--- config.mk ---
export PLATFORM = asap7
export DESIGN_NAME = aes_dec_loader
export DESIGN_NICKNAME = d
export VERILOG_FILES = /design/src/rtl/aes_dec_loader.sv
export SDC_FILE = /design/constraint.sdc
export NUM_CORES = 1
export LEC_CHECK = 0
export CORE_ASPECT_RATIO = 1.25
export CORE_MARGIN = 1
export CORE_UTILIZATION = 58
export CORNER = BC
export DETAILED_ROUTE_END_ITERATION = 10
export DONT_BUFFER_PORTS = 1
export MAX_ROUTING_LAYER = M5
export PLACE_DENSITY = 0.79
export SYNTH_ARGS = -nofsm -noshare
export SYNTH_HDL_FRONTEND = slang
export SYNTH_SLANG_ARGS = --single-unit
--- constraint.sdc ---
# times in ps, capacitances in fF
create_clock -name clk -period 340 [get_ports clk]
set_clock_uncertainty 20 [all_clocks]
set_input_delay 68 -clock clk [delete_from_list [all_inputs] [get_ports clk]]
set_output_delay 68 -clock clk [all_outputs]
set_load 2 [all_outputs]
--- src/rtl/aes_dec_loader.sv ---
// rtl/aes_dec_loader.sv - word-stream loader and result capture for the AES decryption core
//
// Packs a 32-bit key/ciphertext stream into the core's wide inputs, derives
// Nk/Nr, fires a one-cycle core reset to launch a run and captures the result.
//
// Ports:
//   clk, rst                   clock, synchronous active-high reset
//   key_size, new_key          job setup, sampled in IDLE when in_valid is high
//   in_word, in_valid, in_ready input word stream (key words, then 4 ct words)
//   core_key, core_nk, core_nr, core_block, core_rst   core launch interface
//   core_done, core_result     core completion (level) and result block
//   out_data, out_valid, out_ready   captured plaintext with handshake
//   err                        sticky error (illegal key size, no key, timeout)
module aes_dec_loader #(
    parameter int TIMEOUT = 64
) (
    input  logic         clk,
    input  logic         rst,
    input  logic [1:0]   key_size,
    input  logic         new_key,
    input  logic [31:0]  in_word,
    input  logic         in_valid,
    output logic         in_ready,
    output logic [255:0] core_key,
    output logic [3:0]   core_nk,
    output logic [3:0]   core_nr,
    output logic [127:0] core_block,
    output logic         core_rst,
    input  logic         core_done,
    input  logic [127:0] core_result,
    output logic [127:0] out_data,
    output logic         out_valid,
    input  logic         out_ready,
    output logic         err
);

    localparam int TW = $clog2(TIMEOUT + 1);

    typedef enum logic [2:0] {
        S_IDLE,
        S_LOAD_KEY,
        S_LOAD_DATA,
        S_LAUNCH,
        S_RUN,
        S_OUT
    } state_t;

    state_t        state;
    state_t        state_nxt;
    logic [2:0]    wcnt;
    logic [TW-1:0] tcnt;
    logic          key_ok;

    logic          accept;
    logic          bad_size;
    logic          no_key;
    logic          key_last;
    logic          data_last;
    logic          timeout_hit;
    logic [3:0]    nk_sel;

    // Nk = 4 + 2*key_size for the three legal sizes.
    assign nk_sel = 4'd4 + {1'b0, key_size, 1'b0};

    always_ff @(posedge clk) begin
        if (rst) begin
            state <= S_IDLE;
        end else begin
            state <= state_nxt;
        end
    end

    always_comb begin
        state_nxt   = state;
        in_ready    = 1'b0;
        core_rst    = 1'b0;
        bad_size    = (key_size == 2'd3);
        no_key      = !new_key && !key_ok;
        key_last    = (wcnt == 3'(core_nk - 4'd1));
        data_last   = (wcnt[1:0] == 2'd3);
        timeout_hit = (tcnt == TW'(TIMEOUT - 1));

        case (state)
            S_LOAD_KEY, S_LOAD_DATA: in_ready = 1'b1;
            S_LAUNCH:                core_rst = 1'b1;
            default:                 ;
        endcase
        accept = in_valid && in_ready;

        case (state)
            S_IDLE: begin
                // The triggering word is not consumed; it is taken in LOAD_*.
                if (in_valid && !bad_size && !no_key) begin
                    state_nxt = new_key ? S_LOAD_KEY : S_LOAD_DATA;
                end
            end
            S_LOAD_KEY: begin
                if (accept && key_last) begin
                    state_nxt = S_LOAD_DATA;
                end
            end
            S_LOAD_DATA: begin
                if (accept && data_last) begin
                    state_nxt = S_LAUNCH;
                end
            end
            S_LAUNCH: state_nxt = S_RUN;
            S_RUN: begin
                if (core_done) begin
                    state_nxt = S_OUT;
                end else if (timeout_hit) begin
                    state_nxt = S_IDLE;
                end
            end
            S_OUT: begin
                if (out_ready) begin
                    state_nxt = S_IDLE;
                end
            end
            default: state_nxt = S_IDLE;
        endcase
    end

    always_ff @(posedge clk) begin
        if (rst) begin
            core_key   <= '0;
            core_block <= '0;
            core_nk    <= '0;
            core_nr    <= '0;
            out_data   <= '0;
            out_valid  <= 1'b0;
            err        <= 1'b0;
            key_ok     <= 1'b0;
            wcnt       <= '0;
            tcnt       <= '0;
        end else begin
            case (state)
                S_IDLE: begin
                    if (in_valid) begin
                        if (bad_size || no_key) begin
                            err <= 1'b1;
                        end else begin
                            wcnt <= '0;
                            if (new_key) begin
                                core_nk  <= nk_sel;
                                core_nr  <= nk_sel + 4'd6;
                                core_key <= '0;
                            end
                        end
                    end
                end
                S_LOAD_KEY: begin
                    if (accept) begin
                        // Word i lands at bit 255-32*i; 7-i equals ~i in 3 bits.
                        core_key[{~wcnt, 5'b00000} +: 32] <= in_word;
                        if (key_last) begin
                            key_ok <= 1'b1;
                            wcnt   <= '0;
                        end else begin
                            wcnt <= wcnt + 3'd1;
                        end
                    end
                end
                S_LOAD_DATA: begin
                    if (accept) begin
                        core_block[{~wcnt[1:0], 5'b00000} +: 32] <= in_word;
                        wcnt <= data_last ? 3'd0 : wcnt + 3'd1;
                    end
                end
                S_LAUNCH: begin
                    tcnt <= '0;
                end
                S_RUN: begin
                    if (core_done) begin
                        out_data  <= core_result;
                        out_valid <= 1'b1;
                    end else if (timeout_hit) begin
                        err <= 1'b1;
                    end else begin
                        tcnt <= tcnt + TW'(1);
                    end
                end
                S_OUT: begin
                    if (out_ready) begin
                        out_valid <= 1'b0;
                    end
                end
                default: ;
            endcase
        end
    end

endmodule

==> results.tsv, run 1 <==
metric	value	unit
slowest_delay	60	ps
required	252	ps
cts_sinks	534	
place.gp.congestion	0.741	
tritoncts	done	
path_cells	BUFx3, XOR2x2, AND2x2	
fmax	3.28	GHz
clock_power_share	32.7	%
h-tree-depth	1	
p_int	3.90	mW
preCtsSetupSlack	55.4	ps
clock-root-buffer	BUFx8	
clk_latency	76	ps
period_share	89.6	%
placementRows	99	
setup_violations	0	
io_buffers	0	
hold_violations	6	
stdcell_count	2951	
leakage	240	nW
post_drt_wl_per_cell	3.33	um
slew_headroom	35.9	%
netlist_instances	2720	
status	finished, violations left	
syn_to_final_growth	4.91	%
drc	0	
first_iter_violations	912	
synth_compound_area_share	23.3	%
numCtsBuffers	26	
final_util	61.8	%
power_frac_seq	46.9	%
yosys_warnings	1	
setup-tns-final	0	ps
grt_first_pass_wirelength	13700	um
report.final.slew_viol_count	0	
cts_max_path_buffers	3	
cp-end-kind	output pin	
dieHeight	29.1	um
antenna_cells	0	
p_per_area	15800	nW/um^2
cp_top_family	flip-flops	
crit_cells	3	
dpl.hpwl	6590	um
antenna_left	0	
die_area	687	sq um
groute.usage.overall	21.1	%
r2r_slack	37	ps
avgSynthCellArea	0.125	sq um
worstPathBufferInverterCount	1	
dr_wl_m3	4680	um
p_sw_share	30.7	%
final_nets	2901	
firstDrtPassIters	6	
overflow	0	
whs_endpoint	core_key[65]	
grt_pass1_vias	21600	
yosys.area_share.xor_xnor	0.142	%
worstSetupPathType	reg2out	
finalCriticalPeriod	305	ps
max_cap_violations	0	
timing.hold.ws	-2.18	ps
ir_drop	9.92	mV
io_pins	692	
pwr-share-comb	20.3	%
drive_above_1_share	35.5	%
critPathSlowestCell	DFFHQNx1	
switching_power	1.73	mW
synth.distinct_cells	45	
synthSimpleGateAreaFrac	17.5	%
reg2reg_to	out_data[100]	
worst_pin_slew	205	ps
synth-seq-cells	534	
setup_ws	35.4	ps
vias	24800	
critPathLaunchType	flip-flop	
r2r-start	state[2]	
violations	hold timing	
arrival	217	ps
min_from	rst	
wl_m2	2900	um
totalWireLength	9820	um
hold_path_class	in2reg	
avgViaCountPerCell	8.40	
syn_area	340	sq um
wl_m4	1650	um
power	5.63	mW
cp_max_fo	9	
rsz0062_at_grt	no	
die_w	23.7	um
synthAdderAreaFrac	0	%
core	577	sq um
holdPathStages	2	
reg2reg_depth	6	
synth_comb_area_leader	compound AO/OA/AOI/OAI gates	
grt_max_degree	126	
dp.cells	2717	
clk_pin_slew_worst_paths	15	ps
seq_area_frac_synth	45.8	%
cts_setup_buffers	0	
start_util	58.9	%
flip-flops by register name (all words and copies together), names as in the netlist:
signal and count:
core_nr 3, wcnt 3, core_key 256, tcnt 7
out_valid 1, key_ok 1, err 1, state 3
core_nk 3, out_data 128, core_block 128
placed cells by master (no fill, tap or decap), types with 2 or more instances in the layout:
cell type / Yosys / final
INVx1: 566 / 565
DFFHQNx1: 534 / 534
OA211x2: 297 / 297
NAND2x1: 227 / 226
BUFx2: 178 / 188
OA21x2: 170 / 170
OR2x2: 137 / 137
AO21x1: 98 / 98
AOI21x1: 96 / 96
NOR2x1: 75 / 75
AND3x1: 61 / 60
OR3x1: 51 / 51
AND2x2: 37 / 37
AND4x1: 36 / 36
OA33x2: 35 / 35
BUFx3: 48 / 27
BUFx16f: 0 / 24
OR4x1: 16 / 16
BUFx6f: 8 / 13
OAI21x1: 7 / 7
BUFx24: 0 / 6
INVx3: 1 / 5
INVx2: 3 / 3
AND3x4: 3 / 3
AND5x1: 3 / 3
NAND3x2: 3 / 3
BUFx8: 0 / 3
INVx5: 0 / 3
XOR2x2: 2 / 2
AND3x2: 1 / 2
AO21x2: 2 / 2
AND2x4: 2 / 2
TIELOx1: 1 / 2
BUFx12: 0 / 2
INVx6: 0 / 2
BUFx4f: 5 / 2
metal layers:
metal  track usage (%)  up-vias  share of wire [%]
M1                   -     8752                  -
M2                32.4    13100                 30
M3                33.1     2464                 48
M4                8.36      462                 17
M5                5.44        0                6.1
M6                   -        0                  0
M7                   -        -                  0
synthesized netlist by cell type (all sizes together):
| library cell | number | area share [%] |
|---|---|---|
| DFFHQN | 534 | 46 |
| OA21 | 170 | 5.1 |
| OA31 | 1 | 0.064 |
| BUF | 242 | 5.8 |
| OAI21 | 7 | 0.24 |
| NAND2 | 227 | 5.8 |
| AOI221 | 1 | 0.060 |
| TIELO | 1 | 0.013 |
| AO21 | 100 | 2.6 |
| OR3 | 51 | 1.3 |
| NAND3 | 4 | 0.30 |
| OA222 | 1 | 0.051 |
| OA33 | 35 | 1.5 |
| INV | 571 | 7.4 |
| AO32 | 1 | 0.034 |
| AO221 | 1 | 0.043 |
| NOR3 | 1 | 0.047 |
| AND5 | 3 | 0.10 |
| NOR2 | 76 | 2.0 |
| AND4 | 36 | 1.1 |
| OR2 | 137 | 3.5 |
| OR5 | 1 | 0.034 |
| AND2 | 39 | 1.0 |
| XOR2 | 2 | 0.094 |
| OA211 | 297 | 10 |
| OR4 | 16 | 0.48 |
| OA221 | 1 | 0.069 |
| AND3 | 65 | 1.8 |
| OAI22 | 1 | 0.043 |
| XNOR2 | 1 | 0.047 |
| AOI211 | 1 | 0.051 |
| AOI21 | 96 | 3.3 |
worst max-delay path by stage:
stage	from	endpoint	slack, ps
after floorplan	key_size[1]	core_key[46]	111
after global placement	rst	out_data[82]	57
after detailed placement	rst	out_data[89]	55
after CTS	state[0]	in_ready	31
after global routing	state[0]	in_ready	26
final	state[0]	in_ready	35
cell type report:
type | instances | area, sq um
Tap cell | 198 | 5.77
Clock inverter | 9 | 0.977
Inverter | 571 | 25.1
Tie cell | 2 | 0.0875
Clock buffer | 39 | 11.3
Fill cell | 2638 | 221
Timing Repair Buffer | 226 | 18.2
Sequential cell | 534 | 156
Multi-Input combinational cell | 1372 | 139
stage by stage:
| stage | instance area [sq um] | hold WS, ps |
|---|---|---|
| after detailed placement | 330 | 20.9 |
| final | 357 | -2.18 |
| after floorplan | 340 | 19.0 |
| after global routing | 357 | 0.868 |
| after global placement | 330 | 20.7 |
| after CTS | 356 | 0.140 |
logic make-up after synthesis:
kind of cell / count (synthesis)
other: 1
XOR/XNOR: 3
AND/OR/NAND/NOR: 656
buffers and inverters: 813
flip-flops: 534
AO/OA/AOI/OAI: 713
what timing repair did:
item	CTS	global route
endpoints found under the hold margin	444	43
hold buffers	180	5
gates resized for setup	0	0
power groups by stage:
stage | clock, mW | sequential (mW) | combinational (mW)
2_1_floorplan | 0 | 2.71 | 1.05
3_3_place_gp | 0 | 2.73 | 1.01
3_5_place_dp | 0 | 2.73 | 1.02
4_1_cts | 1.84 | 2.65 | 1.11
5_1_grt | 1.90 | 2.65 | 1.18
6_report | 1.84 | 2.64 | 1.14
(Power assumes the default switching activity.)
==> inputs of run 2 (changes only) <==
--- a/config.mk
+++ b/config.mk
@@ -11,6 +11,7 @@
 export CORNER = BC
 export DETAILED_ROUTE_END_ITERATION = 10
 export DONT_BUFFER_PORTS = 1
+export HOLD_SLACK_MARGIN = 5.0
 export MAX_ROUTING_LAYER = M5
 export PLACE_DENSITY = 0.79
 export SYNTH_ARGS = -nofsm -noshare
==> constraint.sdc (replaced) <==
# times in ps, capacitances in fF
create_clock -name clk -period 350 [get_ports clk]
set_clock_uncertainty 20 [all_clocks]
set_input_delay 70 -clock clk [delete_from_list [all_inputs] [get_ports clk]]
set_output_delay 70 -clock clk [all_outputs]
set_load 2 [all_outputs]
==> run 2 against run 1 <==
Against the previous run:
- critical path type is now in2reg
- routed wire length up 1.4%
- critical endpoint is now out_data[41]
- hold slack better by 10 ps
- combinational power about the same
- the flow finishes with violations (setup timing)
==> results.tsv, run 2 (synthesis gave the netlist of run 1 again) <==
metric	value	unit
avgViaCountPerCell	8.48	
slowest_delay	77	ps
violations	setup timing	
drive_above_1_share	36.5	%
holdBufCountCts	213	
overflow	0	
reg2reg_depth	6	
io_buffers	0	
core	577	sq um
ir_drop	9.90	mV
setup-tns-final	-0.0516	ps
reg2reg_to	core_block[0]	
groute.usage.overall	21.3	%
h-tree-depth	1	
crit_start	rst	
preCtsSetupSlack	30.5	ps
cts-resized-gates	0	
cp_max_fo	112	
place.gp.congestion	0.729	
worst_pin_slew	277	ps
cp-end-kind	flip-flop	
grt_first_pass_wirelength	13900	um
slew_headroom	13.4	%
hold_violations	0	
post_drt_wl_per_cell	3.32	um
clock-root-buffer	BUFx8	
vias	25400	
worstSetupPathType	in2reg	
timing.hold.ws	7.80	ps
place_area	331	sq um
status	finished, violations left	
setup_violations	1	
antenna_left	0	
mostFrequentLayoutCell	INVx1	
cts_setup_buffers	0	
finalCriticalPeriod	350	ps
cts_sinks	534	
die_w	23.7	um
io_pins	692	
first_iter_violations	931	
final_nets	2948	
top_register	core_key	
dpl.hpwl	6630	um
largest_reg_flops	256	
clk_latency	77	ps
firstDrtPassIters	4	
report.final.slew_viol_count	0	
tritoncts	done	
critPathSlowestCell	OA211x2	
cts_max_path_buffers	3	
r2r_slack	51	ps
grt_max_degree	116	
drc	0	
final_cell_mix	565 x INVx1, 534 x DFFHQNx1, 297 x OA211x2, 232 x BUFx2, 226 x NAND2x1	
arrival	400	ps
leakage	243	nW
max_cap_violations	0	
critPathLaunchType	input port	
final_util	62.3	%
hold_path_class	in2reg	
numCtsBuffers	26	
start_util	58.9	%
period_share	100	%
path_cells	BUFx2, BUFx24, INVx3, BUFx6f, OA211x2	
die_area	687	sq um
dieHeight	29.1	um
final_area	360	sq um
top_regs	core_key: 256 flops, core_block: 128 flops, out_data: 128 flops	
placementRows	99	
fmax	2.86	GHz
rsz0062_at_grt	no	
p_per_area	15100	nW/um^2
crit_end	out_data[41]	
syn_to_final_growth	5.78	%
totalWireLength	9950	um
setup_ws	-0.0516	ps
r2r-start	state[1]	
required	400	ps
grt_pass1_vias	22200	
clk_pin_slew_worst_paths	18	ps
antenna_cells	0	
-- run 2: cell types whose count changed in the layout (fill, tap and decap cells not counted), moves of 2 or more --
cell,before,now
BUFx2,188,232
BUFx3,27,25
BUFx6f,13,16
INVx5,3,1
BUFx4f,2,6
BUFx24,6,4
-- run 2: how the worst min path moves through the flow --
stage / end / start / cells past startpoint
2_1_floorplan: core_nr[1] / core_nr[1] / 1
3_3_place_gp: core_nr[1] / core_nr[1] / 1
3_5_place_dp: core_nr[1] / core_nr[1] / 1
4_1_cts: core_block[32] / in_word[0] / 2
5_1_grt: core_block[55] / in_word[23] / 2
6_report: out_data[102] / core_result[102] / 3
-- run 2: power breakdown --
part / leakage, nW / total (mW) / internal (mW) / switching, mW
registers: 88.1 / 2.58 / 2.50 / 0.0762
clock network: 11.4 / 1.72 / 0.900 / 0.824
logic: 144 / 1.12 / 0.355 / 0.767
total: 243 / 5.42 / 3.75 / 1.67
-- run 2: area by class of cell --
class / instances / area [sq um]
flip-flops and latches: 534 / 156
clock inverters: 6 / 0.627
well taps: 198 / 5.77
fillers: 2697 / 218
multi-input cells: 1372 / 139
repair buffers: 273 / 21.8
inverters: 571 / 25.1
clock buffers: 40 / 11.0
tie cells: 2 / 0.0875
-- run 2: routing by layer --
| layer | vias up | GRT usage, % | wire (um) |
|---|---|---|---|
| M6 | 0 | - | 0 |
| M7 | - | - | 0 |
| M1 | 8843 | - | - |
| M5 | 0 | 4.68 | 520 |
| M2 | 13500 | 32.7 | 2930 |
| M4 | 448 | 8.74 | 1740 |
| M3 | 2594 | 34.0 | 4770 |
-- run 2: per-stage QoR --
| stage | std cells | power (mW) |
|---|---|---|
| after detailed placement | 2718 | 3.65 |
| after global placement | 2718 | 3.63 |
| after CTS | 2977 | 5.38 |
| after global routing | 2996 | 5.50 |
| after floorplan | 2721 | 3.65 |
| final | 2996 | 5.42 |
-- run 2: critical path, delay by kind of cell --
family | cells | cell delay, ps
buffers and inverters | 4 | 114
AO/OA/AOI/OAI | 1 | 77
==> inputs of run 3 (changes only) <==
==> constraint.sdc (replaced) <==
# times in ps, capacitances in fF
create_clock -name clk -period 350 [get_ports clk]
set_clock_uncertainty 20 [all_clocks]
set_input_delay 52.5 -clock clk [delete_from_list [all_inputs] [get_ports clk]]
set_output_delay 52.5 -clock clk [all_outputs]
set_load 2 [all_outputs]
==> run 3 against run 2 <==
Against the previous run:
- the run now ends clean
- first-iteration DRC count decreased by 2.7%
- sequential power about the same
- largest cell class unchanged
- critical endpoint is now out_data[113]
- worst setup slack better by 19 ps
- cell count rose by 10%
==> results.tsv, run 3 (synthesis gave the netlist of run 1 again) <==
metric	value	unit
status	complete, no violations	
hold_path_class	in2reg	
placementRows	99	
clk_latency	79	ps
drc	0	
numCtsBuffers	26	
final_nets	3249	
dp.cells	2713	
cts_setup_buffers	0	
start_util	58.9	%
final_cell_mix	565 x INVx1, 537 x BUFx2, 534 x DFFHQNx1, 297 x OA211x2, 226 x NAND2x1	
clock-root-buffer	BUFx8	
slew_headroom	30.3	%
largest_reg_flops	256	
post_drt_wl_per_cell	3.18	um
drive_above_1_share	42.7	%
avgViaCountPerCell	8.23	
path_cells	INVx2, AND3x1, NAND2x2, BUFx6f, OR2x2, BUFx2, OA211x2, BUFx2	
holdBufCountCts	533	
antenna_left	0	
die_area	687	sq um
cp-end-kind	flip-flop	
stdcell_count	3298	
tritoncts	done	
reg2reg_depth	8	
fill_cells	2492	
cts_max_path_buffers	3	
totalWireLength	10500	um
setup_violations	0	
antenna_cells	0	
critPathSlowestCell	DFFHQNx1	
fmax	3.02	GHz
top_regs	core_key: 256 flops, core_block: 128 flops, out_data: 128 flops	
leakage	267	nW
dpl.hpwl	6630	um
core	577	sq um
finalCriticalPeriod	331	ps
die_w	23.7	um
crit_top_cell	BUFx2	
hold_violations	0	
vias	27200	
arrival	378	ps
slowest_delay	63	ps
report.final.slew_viol_count	0	
grt_max_degree	146	
firstDrtPassIters	4	
overflow	0	
rsz0062_at_grt	no	
top_register	core_key	
mostFrequentLayoutCell	INVx1	
groute.usage.overall	22.7	%
syn_to_final_growth	12.3	%
worstSetupPathType	reg2reg	
io_pins	692	
io_buffers	0	
first_iter_violations	906	
grt_pass1_vias	23800	
ir_drop	8.50	mV
dieHeight	29.1	um
clk_pin_slew_worst_paths	16	ps
holdPathStages	3	
cp_max_fo	44	
p_per_area	14400	nW/um^2
grt_first_pass_wirelength	14800	um
worst_pin_slew	223	ps
critPathLaunchType	flip-flop	
cts_sinks	534	
period_share	94.5	%
h-tree-depth	1	
setup-tns-final	0	ps
place.gp.congestion	0.728	
max_cap_violations	0	
required	397	ps
-- run 3: worst paths after layout --
path / start / endpoint / slack [ps]
max: state[2] / out_data[113] / 19
max reg2reg: state[2] / out_data[113] / 19
min reg2reg: core_key[240] / core_key[240] / 25
min: rst / core_key[237] / 6
-- run 3: cell type report --
cell class | count | area, sq um | area share, %
Tie cell | 2 | 0.0875 | 0.0229
Multi-Input combinational cell | 1372 | 139 | 36.5
Timing Repair Buffer | 574 | 43.8 | 11.5
Inverter | 571 | 25.1 | 6.58
Tap cell | 198 | 5.77 | 1.51
Clock buffer | 38 | 10.4 | 2.72
Sequential cell | 534 | 156 | 40.8
Clock inverter | 9 | 1.33 | 0.348
-- run 3: power breakdown --
| group | switching (mW) | leakage (nW) | total [mW] | internal [mW] |
|---|---|---|---|---|
| sequential | 0.0810 | 88.1 | 2.58 | 2.50 |
| clock | 0.834 | 11.0 | 1.69 | 0.857 |
| combinational | 0.795 | 168 | 1.21 | 0.418 |
| total | 1.71 | 267 | 5.48 | 3.77 |
-- run 3: routing by layer --
metal  part of all wire, %  track usage, %  wire length, um  vias to the layer above
M3                      47            35.4             4940                     3017
M6                       0               -                0                        0
M1                       -               -                -                     9446
M7                       0               -                0                        -
M4                      18            8.66             1880                      540
M2                      29            36.0             3090                    14200
M5                     5.5            5.28              580                        0
-- run 3: per-stage QoR --
step                      total power, mW  worst slack (ps)  util, %  instance area, sq um  hold slack [ps]
after floorplan                      3.65               126        -                   340             19.0
after global placement               3.63              50.6     57.2                   330             20.8
after detailed placement             3.64              41.8     57.2                   330             20.3
after CTS                            5.44              42.5     66.0                   381             5.02
after global routing                 5.57              25.7     66.1                   382             5.26
final                                5.48              19.1     66.1                   382             6.04
-- run 3: critical path: cells and delay by family (launching register included) --
kind | cells | cell delay [ps]
compound gates | 1 | 24
flops | 1 | 63
simple gates | 3 | 90
buf+inv | 4 | 86
